`config.mk`:
```
export PLATFORM = asap7
export DESIGN_NAME = coin_vend_ctrl
export DESIGN_NICKNAME = d
export VERILOG_FILES = /design/src/rtl/coin_vend_ctrl.sv
export SDC_FILE = /design/constraint.sdc
export NUM_CORES = 1
export LEC_CHECK = 0
export BUFFER_PORTS_ARGS = -buffer_cell BUFx2_ASAP7_75t_R
export CORE_AREA = 3 3 11.9 12.1
export CORNER = BC
export DETAILED_ROUTE_END_ITERATION = 16
export DIE_AREA = 0 0 14.9 15.1
export PLACE_DENSITY_LB_ADDON = 0.3
export SYNTH_ARGS = -nofsm -noshare
export SYNTH_HDL_FRONTEND = slang
export SYNTH_SLANG_ARGS = --single-unit
export TNS_END_PERCENT = 50
```
`constraint.sdc`:
```
# times in ps, capacitances in fF
create_clock -name Clk -period 360 [get_ports Clk]
set_clock_uncertainty 10 [all_clocks]
set_input_delay 18 -clock Clk [delete_from_list [all_inputs] [get_ports Clk]]
set_output_delay 18 -clock Clk [all_outputs]
set_load 1 [all_outputs]
```
`src/rtl/coin_vend_ctrl.sv`:
```
// coin_vend_ctrl
// Vending sequencer for the 2-bit coin acceptor interface. It synchronises the
// coin level, turns each new non-zero level into a single coin event, and
// accumulates credit in half-units. Once the credit covers the price it
// requests a dispense and waits for the acknowledge, aborting to a full refund
// on timeout. It then pays back any surplus one half-unit per pulse.
// Coins offered while a vend or payout is in progress are rejected.
module coin_vend_ctrl #(
  parameter int unsigned PRICE   = 3,   // item price in half-units, 1..12
  parameter int unsigned TIMEOUT = 16,  // cycles to wait for Disp_ack, 2..255
  parameter int unsigned CW      = 4    // credit width, must hold PRICE+1
) (
  input  logic          Clk,
  input  logic          Reset,
  input  logic [1:0]    D_in,
  input  logic          Disp_ack,
  output logic          Disp_req,
  output logic          Vend_done,
  output logic          Chg_pulse,
  output logic          Rej_pulse,
  output logic          Fault,
  output logic [CW-1:0] Credit,
  output logic          Busy
);

  // Sum width: one guard bit above the credit so the price compare never wraps.
  localparam int unsigned CWX = CW + 1;

  localparam logic [CW-1:0]  PRICE_C  = CW'(PRICE);
  localparam logic [CWX-1:0] PRICE_X  = CWX'(PRICE);
  localparam logic [CW-1:0]  ZERO_C   = CW'(0);
  localparam logic [CW-1:0]  ONE_C    = CW'(1);
  localparam logic [CWX-1:0] ADD_HALF = CWX'(1);
  localparam logic [CWX-1:0] ADD_ONE  = CWX'(2);
  localparam logic [CWX-1:0] ADD_NONE = CWX'(0);
  localparam logic [7:0]     TMO_LAST = 8'(TIMEOUT - 1);

  // Coin level coding on D_in.
  localparam logic [1:0] COIN_NONE   = 2'b00;
  localparam logic [1:0] COIN_HALF   = 2'b01;
  localparam logic [1:0] COIN_ONE    = 2'b10;
  localparam logic [1:0] COIN_CANCEL = 2'b11;

  typedef enum logic [1:0] {
    ST_IDLE   = 2'b00,
    ST_ACCUM  = 2'b01,
    ST_VEND   = 2'b10,
    ST_CHANGE = 2'b11
  } state_t;

  // Input synchroniser and history.
  logic [1:0]     s1_r;
  logic [1:0]     s2_r;
  logic [1:0]     s3_r;

  // Controller state and registered outputs.
  state_t         state_r;
  logic [7:0]     tmo_cnt_r;
  logic [CW-1:0]  credit_r;
  logic           disp_req_r;
  logic           vend_done_r;
  logic           chg_pulse_r;
  logic           rej_pulse_r;
  logic           fault_r;
  logic           busy_r;

  // Decoded coin event and arithmetic.
  logic [1:0]     coin_ev_s;
  logic           is_coin_s;
  logic           is_cancel_s;
  logic [CWX-1:0] add_s;
  logic [CWX-1:0] sum_s;
  logic           reach_price_s;
  logic [CW-1:0]  remain_s;
  logic           last_chg_s;

  // Two-flop synchroniser for the asynchronous coin level plus a history flop.
  always_ff @(posedge Clk or posedge Reset) begin
    if (Reset) begin
      s1_r <= COIN_NONE;
      s2_r <= COIN_NONE;
      s3_r <= COIN_NONE;
    end else begin
      s1_r <= D_in;
      s2_r <= s1_r;
      s3_r <= s2_r;
    end
  end

  // A coin event fires once on the first cycle a non-zero level is seen.
  always_comb begin
    coin_ev_s = COIN_NONE;
    if ((s2_r != COIN_NONE) && (s3_r == COIN_NONE)) begin
      coin_ev_s = s2_r;
    end else begin
      coin_ev_s = COIN_NONE;
    end
  end

  // Classify the event and translate coins into a credit increment.
  always_comb begin
    add_s       = ADD_NONE;
    is_coin_s   = 1'b0;
    is_cancel_s = 1'b0;
    case (coin_ev_s)
      COIN_HALF: begin
        add_s     = ADD_HALF;
        is_coin_s = 1'b1;
      end
      COIN_ONE: begin
        add_s     = ADD_ONE;
        is_coin_s = 1'b1;
      end
      COIN_CANCEL: begin
        is_cancel_s = 1'b1;
      end
      default: begin
        add_s       = ADD_NONE;
        is_coin_s   = 1'b0;
        is_cancel_s = 1'b0;
      end
    endcase
  end

  // Credit arithmetic shared by the accumulate, vend and payout paths.
  always_comb begin
    sum_s         = {1'b0, credit_r} + add_s;
    reach_price_s = (sum_s >= PRICE_X);
    remain_s      = credit_r - PRICE_C;
    last_chg_s    = (credit_r == ONE_C);
  end

  // Main controller: state, credit, timeout counter and all registered outputs.
  always_ff @(posedge Clk or posedge Reset) begin
    if (Reset) begin
      state_r     <= ST_IDLE;
      tmo_cnt_r   <= 8'd0;
      credit_r    <= ZERO_C;
      disp_req_r  <= 1'b0;
      vend_done_r <= 1'b0;
      chg_pulse_r <= 1'b0;
      rej_pulse_r <= 1'b0;
      fault_r     <= 1'b0;
      busy_r      <= 1'b0;
    end else begin
      // Single-cycle strobes fall back to zero unless re-armed below.
      vend_done_r <= 1'b0;
      rej_pulse_r <= 1'b0;
      fault_r     <= 1'b0;

      case (state_r)
        ST_IDLE, ST_ACCUM: begin
          chg_pulse_r <= 1'b0;
          if (is_cancel_s) begin
            // Cancel with nothing inserted is a no-op.
            if (credit_r != ZERO_C) begin
              state_r     <= ST_CHANGE;
              chg_pulse_r <= 1'b1;
              busy_r      <= 1'b1;
            end
          end else if (is_coin_s) begin
            credit_r <= sum_s[CW-1:0];
            // Move to VEND on the adding edge so credit tops out at PRICE+1.
            if (reach_price_s) begin
              state_r    <= ST_VEND;
              disp_req_r <= 1'b1;
              busy_r     <= 1'b1;
              tmo_cnt_r  <= 8'd0;
            end else begin
              state_r <= ST_ACCUM;
            end
          end
        end

        ST_VEND: begin
          rej_pulse_r <= is_coin_s;
          if (Disp_ack) begin
            // Acknowledge wins over a coincident timeout.
            vend_done_r <= 1'b1;
            disp_req_r  <= 1'b0;
            credit_r    <= remain_s;
            if (remain_s != ZERO_C) begin
              state_r     <= ST_CHANGE;
              chg_pulse_r <= 1'b1;
            end else begin
              state_r <= ST_IDLE;
              busy_r  <= 1'b0;
            end
          end else if (tmo_cnt_r == TMO_LAST) begin
            // Dispenser never answered: refund the whole credit.
            fault_r     <= 1'b1;
            disp_req_r  <= 1'b0;
            state_r     <= ST_CHANGE;
            chg_pulse_r <= 1'b1;
          end else begin
            tmo_cnt_r <= tmo_cnt_r + 8'd1;
          end
        end

        ST_CHANGE: begin
          rej_pulse_r <= is_coin_s;
          // Pulse high one cycle, low the next; credit drops as each pulse ends.
          if (chg_pulse_r) begin
            chg_pulse_r <= 1'b0;
            credit_r    <= credit_r - ONE_C;
            if (last_chg_s) begin
              state_r <= ST_IDLE;
              busy_r  <= 1'b0;
            end
          end else begin
            chg_pulse_r <= 1'b1;
          end
        end

        default: begin
          // Unreachable encoding: recover to a clean idle controller.
          state_r     <= ST_IDLE;
          tmo_cnt_r   <= 8'd0;
          credit_r    <= ZERO_C;
          disp_req_r  <= 1'b0;
          chg_pulse_r <= 1'b0;
          busy_r      <= 1'b0;
        end
      endcase
    end
  end

  assign Disp_req  = disp_req_r;
  assign Vend_done = vend_done_r;
  assign Chg_pulse = chg_pulse_r;
  assign Rej_pulse = rej_pulse_r;
  assign Fault     = fault_r;
  assign Credit    = credit_r;
  assign Busy      = busy_r;

endmodule

```
==> results of run 1 <==
==> worst min path at each step <==
| stage | endpoint | depth (start not counted) |
|---|---|---|
| 4_1_cts | s1_r[0] | 4 |
| 2_1_floorplan | s1_r[0] | 0 |
| 3_3_place_gp | s1_r[0] | 1 |
| 6_report | Vend_done | 4 |
| 3_5_place_dp | s1_r[0] | 1 |
| 5_1_grt | s1_r[1] | 4 |
==> metal layers <==
metal	routed length [um]	vias up	GRT usage
M5	7	0	0.004614
M4	44	8	0.01236
M2	211	982	0.06095
M7	0	-	0
M1	-	664	-
M3	210	84	0.04584
M6	0	0	0
==> logic make-up (layout without fill, tap and decap cells) <==
| family | count (synthesis) | after routing | synth area share |
|---|---|---|---|
| other cells | 1 | 26 | 0.001926 |
| simple gates | 61 | 61 | 0.2574 |
| flops | 26 | 26 | 0.4339 |
| xor+xnor | 4 | 4 | 0.02824 |
| compound gates | 41 | 41 | 0.1874 |
| buf+inv | 35 | 56 | 0.07638 |
| fa+ha+maj | 2 | 2 | 0.01476 |
==> worst max-delay path, delay by kind of cell, from the launching register on <==
| family | cells | cell delay (ps) |
|---|---|---|
| and+or+nand+nor | 4 | 86 |
| buffers and inverters | 1 | 23 |
| adders and majority gates | 1 | 34 |
| AOI/OAI and AO/OA | 2 | 42 |
| DFF | 1 | 58 |
==> layout make-up <==
type                            count  area [um2]  area share
Multi-Input combinational cell    108       11.08      0.4071
Inverter                           29       1.283     0.04713
Timing Repair Buffer               24       1.779     0.06535
Tie cell                           26       1.137     0.04178
Clock buffer                        3      0.2187    0.008034
Sequential cell                    26       9.856      0.3621
Tap cell                           64       1.866     0.06856
==> repair_timing <==
action                    in CTS  in global routing
setup buffers                  0                  0
hold buffers                   8                  0
hold endpoints to repair       4                  0
==> sequential cells by signal (all words and copies together), names as in the netlist <==
name / count
s3_r: 2
Rej_pulse: 1
Vend_done: 1
Disp_req: 1
Fault: 1
Chg_pulse: 1
tmo_cnt_r: 8
s2_r: 2
state_r: 2
Credit: 4
Busy: 1
s1_r: 2
==> power groups by stage <==
stage	clock [mW]	combinational, mW	sequential [mW]
after global routing	0.0469	0.296	0.177
final	0.0416	0.281	0.174
after floorplan	0	0.259	0.155
after global placement	0	0.280	0.177
after detailed placement	0	0.280	0.177
after CTS	0.0435	0.283	0.174
==> per-stage QoR <==
stage	setup slack, ps	hold WS [ps]
finish	93.50	3.852
global route	83.58	0.9672
CTS	93.15	1.728
detailed placement	97.63	9.222
global placement	102.1	9.229
floorplan	113.4	-1.972
==> cell usage in the layout (no fill, tap or decap), types with 3 or more instances in the layout <==
cell type / count
INVx1: 28
DFFASRHQNx1: 26
TIEHIx1: 26
BUFx2: 25
AO21x1: 18
AND3x1: 16
NAND2x1: 8
AO32x1: 8
OR3x1: 6
AND2x2: 5
OAI21x1: 5
OR4x1: 5
AND4x1: 5
NOR2x1: 4
OA211x2: 3
OR2x2: 3
AND5x1: 3
OA21x2: 3
==> flow_metrics.env, run 1 <==
export IMPL_wirelength_um=473
export IMPL_cts_sinks=26
export IMPL_initial_core_util=0.2969
export IMPL_yosysSeqAreaShare=0.4339
export IMPL_place_inst=269
export IMPL_drive_gt1_frac=0.2361
export IMPL_grt_overflow_total=0
export IMPL_ys_flop_type="DFFASRHQNx1"
export IMPL_pwr_share_comb=0.565
export IMPL_cts_tree="built"
export IMPL_r2r_end="tmo_cnt_r[5]"
export IMPL_ios=15
export IMPL_crit_arrival_ps=282
export IMPL_reg2regPathDepth=8
export IMPL_critPathRequiredTime_ps=375
export IMPL_final_cells=280
export IMPL_tns_ps=0
export IMPL_clockBufferDepth=2
export IMPL_maxSlewHeadroom=0.4859
export IMPL_die_y_um=15.10
export IMPL_yosysWarnings=1
export IMPL_die_area_um2=225.0
export IMPL_syn_area_um2=22.72
export IMPL_finalPower_mw=0.4964
export IMPL_cp_cell_sequence="INVx1, OR3x1, NOR2x1, FAx1, AND5x1, AO21x2, AO21x1, AND2x2"
export IMPL_path_clk_slew_ps=31
export IMPL_ys_top_cells_by_count="28 x INVx1, 26 x DFFASRHQNx1, 18 x AO21x1"
export IMPL_critical_path_max_stage_delay_ps=58
export IMPL_io_buffers=14
export IMPL_area_growth_pct=19.83
export IMPL_post_route_cell_area_um2=27.22
export IMPL_slew_viol_final=0
export IMPL_drc_errors=0
export IMPL_via_per_inst=6.207
export IMPL_die_w_um=14.90
export IMPL_cts_inserted_buffers=3
export IMPL_fill_cells=396
export IMPL_reg2reg_slack_ps=94
export IMPL_p_switching_mw=0.2134
export IMPL_clockRootBuffer="BUFx2"
export IMPL_crit_slowest_cell="DFFASRHQNx1"
export IMPL_outcome="completed"
export IMPL_rsz0062_at_grt="false"
export IMPL_crit_start="s2_r[1]"
export IMPL_finalHoldViolCount=0
export IMPL_drt_first_pass_iters=3
export IMPL_cts_resized_gates=0
export IMPL_clock_power_share=0.084
export IMPL_yosysTopAreaCell="DFFASRHQNx1"
export IMPL_asyncSetResetFlopFracSynth=1.000
export IMPL_final_util=0.3558
export IMPL_yosysTopAreaCellShare=0.4339
export IMPL_grt_pass1_wl_um=769
export IMPL_postRouteAntennaNets=0
export IMPL_clk_latency_ps=37
export IMPL_grt_pass1_vias=1555
export IMPL_min_period_ps=266.5
export IMPL_yosysMostFrequentCell="INVx1"
export IMPL_h_tree_depth=1
export IMPL_wire_per_inst_um=1.689
export IMPL_final_setup_viol_count=0
export IMPL_worst_pin_slew_ps=164.5
export IMPL_post_dp_hpwl_um=354.5
export IMPL_synth_area_top_cells="DFFASRHQNx1 43%, AO21x1 6.9%, AND3x1 6.2%"
export IMPL_worstHoldPathType="in -> reg"
export IMPL_drt_iter0_markers=59
export IMPL_ir_drop_uv=4145
export IMPL_critical_path_max_fanout=7
export IMPL_switching_share=0.4299
export IMPL_core_um2=76.52
export IMPL_ys_ff_latch=26
export IMPL_antenna_cells=0
export IMPL_crit_type="reg -> reg"
export IMPL_nets=224
export IMPL_synth_cells=170
export IMPL_fmax_mhz=3752
export IMPL_drv_cap=0
export IMPL_reg2reg_from="s2_r[1]"
export IMPL_start_kind="register"
export IMPL_endpoint_kind="register"
export IMPL_min_from="Disp_ack"
export IMPL_grt_start_max_net_pins=27
export IMPL_rows=32
export IMPL_yosysUniqueCellTypes=32
export IMPL_intPower_mw=0.2830
export IMPL_crit_path_end="tmo_cnt_r[5]"
export IMPL_finalCritPeriodShare=0.7403
export IMPL_avgSynthCellArea_um2=0.1336
export IMPL_p_leak_nw=12.77
export IMPL_finalWeightedCongestion=0.5657
export IMPL_power_density_nw_per_um2=18230
export IMPL_via_count=1738
export IMPL_seqPwrFrac=0.351
export IMPL_grt_use_total=0.02550
export IMPL_placed_area_um2=26.42
No activity file was read; power rests on OpenSTA's default activity.
==> run 2, diff against run 1 <==
clock period = 270 ps   (was 360 ps; I/O delays follow)
==> flow_metrics.env, run 2 (synthesized netlist as in run 1, its figures left out) <==
export IMPL_clk_latency_ps=37
export IMPL_wirelength_um=489
export IMPL_min_period_ps=257.1
export IMPL_ir_drop_uv=4477
export IMPL_io_buffers=14
export IMPL_path_clk_slew_ps=33
export IMPL_critical_path_max_fanout=7
export IMPL_largest_register="tmo_cnt_r"
export IMPL_p_leak_nw=13.40
export IMPL_cts_tree="built"
export IMPL_ios=15
export IMPL_cp_depth=8
export IMPL_core_um2=76.52
export IMPL_clockRootBuffer="BUFx2"
export IMPL_postRouteAntennaNets=0
export IMPL_maxSlewHeadroom=0.4767
export IMPL_post_dp_hpwl_um=371.9
export IMPL_reg2reg_slack_ps=13
export IMPL_nets=232
export IMPL_wire_per_inst_um=1.692
export IMPL_drt_iter0_markers=76
export IMPL_grt_use_total=0.02574
export IMPL_antenna_cells=0
export IMPL_crit_slowest_cell="DFFASRHQNx1"
export IMPL_via_count=1765
export IMPL_initial_core_util=0.2969
export IMPL_crit_type="reg -> reg"
export IMPL_crit_buf_inv=0
export IMPL_finalWeightedCongestion=0.5701
export IMPL_die_area_um2=225.0
export IMPL_die_y_um=15.10
export IMPL_cts_inserted_buffers=3
export IMPL_crit_arrival_ps=275
export IMPL_drive_gt1_frac=0.2667
export IMPL_outcome="completed"
export IMPL_worstHoldPathType="in -> async"
export IMPL_die_w_um=14.90
export IMPL_reg2reg_from="s3_r[1]"
export IMPL_drt_first_pass_iters=4
export IMPL_mostFrequentLayoutCells="28 x INVx1, 28 x BUFx2, 26 x DFFASRHQNx1, 26 x TIEHIx1, 18 x AO21x1"
export IMPL_grt_start_max_net_pins=27
export IMPL_clockBufferDepth=2
export IMPL_finalHoldViolCount=0
export IMPL_tns_ps=0
export IMPL_h_tree_depth=1
export IMPL_via_per_inst=6.107
export IMPL_endpoint_kind="register"
export IMPL_fmax_mhz=3889
export IMPL_slew_viol_final=0
export IMPL_worst_pin_slew_ps=167.5
export IMPL_power_density_nw_per_um2=25080
export IMPL_r2r_end="tmo_cnt_r[5]"
export IMPL_drv_cap=0
export IMPL_critPathRequiredTime_ps=288
export IMPL_grt_pass1_wl_um=774
export IMPL_start_kind="register"
export IMPL_cts_sinks=26
export IMPL_reg2regPathDepth=8
export IMPL_grt_overflow_total=0
export IMPL_finalCritPeriodShare=0.9524
export IMPL_drc_errors=0
export IMPL_cp_top_family="simple AND/OR/NAND/NOR gates"
export IMPL_final_util=0.3666
export IMPL_final_setup_viol_count=0
export IMPL_grt_pass1_vias=1527
export IMPL_crit_path_end="tmo_cnt_r[5]"
export IMPL_crit_start="s3_r[1]"
export IMPL_largest_reg_flops=8
export IMPL_rows=32
export IMPL_cts_resized_gates=0
export IMPL_area_growth_pct=23.49
export IMPL_rsz0062_at_grt="false"
export IMPL_critical_path_max_stage_delay_ps=52
export IMPL_cp_cell_sequence="NAND2x1, OR3x1, NOR2x1, FAx1, AND5x1, AO21x2, AO21x1, AND2x2"
[run 2: changes by cell type in the layout (fill, tap and decap cells not counted)]
| cell | delta |
|---|---|
| BUFx3 | +5 |
| BUFx8 | +1 |
| BUFx2 | +3 |
[run 2: what timing repair did]
action                                 in CTS  in global routing
hold buffers                               11                  0
endpoints found under the hold margin       4                  0
setup buffers                               0                  0
[run 2: layer usage]
metal / global-route usage / up-vias / wire length, um
M1: - / 681 / -
M2: 0.06167 / 961 / 206
M3: 0.04651 / 113 / 221
M4: 0.01082 / 10 / 51
M5: 0.005856 / 0 / 9
M6: 0 / 0 / 0
M7: 0 / - / 0
[run 2: layout make-up]
| cell class | count | area, um2 |
|---|---|---|
| Fill cell | 390 | 48.46 |
| Inverter | 29 | 1.283 |
| Tie cell | 26 | 1.137 |
| Multi-Input combinational cell | 108 | 11.08 |
| Sequential cell | 26 | 9.856 |
| Clock buffer | 4 | 0.3937 |
| Tap cell | 64 | 1.866 |
| Timing Repair Buffer | 32 | 2.435 |
[run 2: power breakdown]
group          internal [mW]  leakage (nW)  total (mW)  switching (mW)
registers              0.173          2.89       0.215          0.0419
logic                  0.204          10.2       0.412           0.208
clock network         0.0320         0.283      0.0767          0.0447
[run 2: how the worst min path moves through the flow]
stage,startpoint,end,slack (ps)
2_1_floorplan,D_in[0],s1_r[0],-6
3_3_place_gp,D_in[0],s1_r[0],5
3_5_place_dp,D_in[0],s1_r[0],5
4_1_cts,Reset,s1_r[1],4
5_1_grt,Reset,s1_r[0],5
6_report,Reset,s1_r[1],0.6
[run 2: metrics by stage]
stage	area (um2)	worst slack (ps)	instances	power, mW	hold WS [ps]
after floorplan	23.81	23.43	195	0.5523	-6.472
after global placement	26.86	21.04	274	0.6263	4.684
after detailed placement	26.86	16.51	274	0.6267	4.708
after CTS	28.05	12.24	289	0.7084	3.919
after global routing	28.05	0.5380	289	0.7320	4.838
final	28.05	12.85	289	0.7034	0.6019
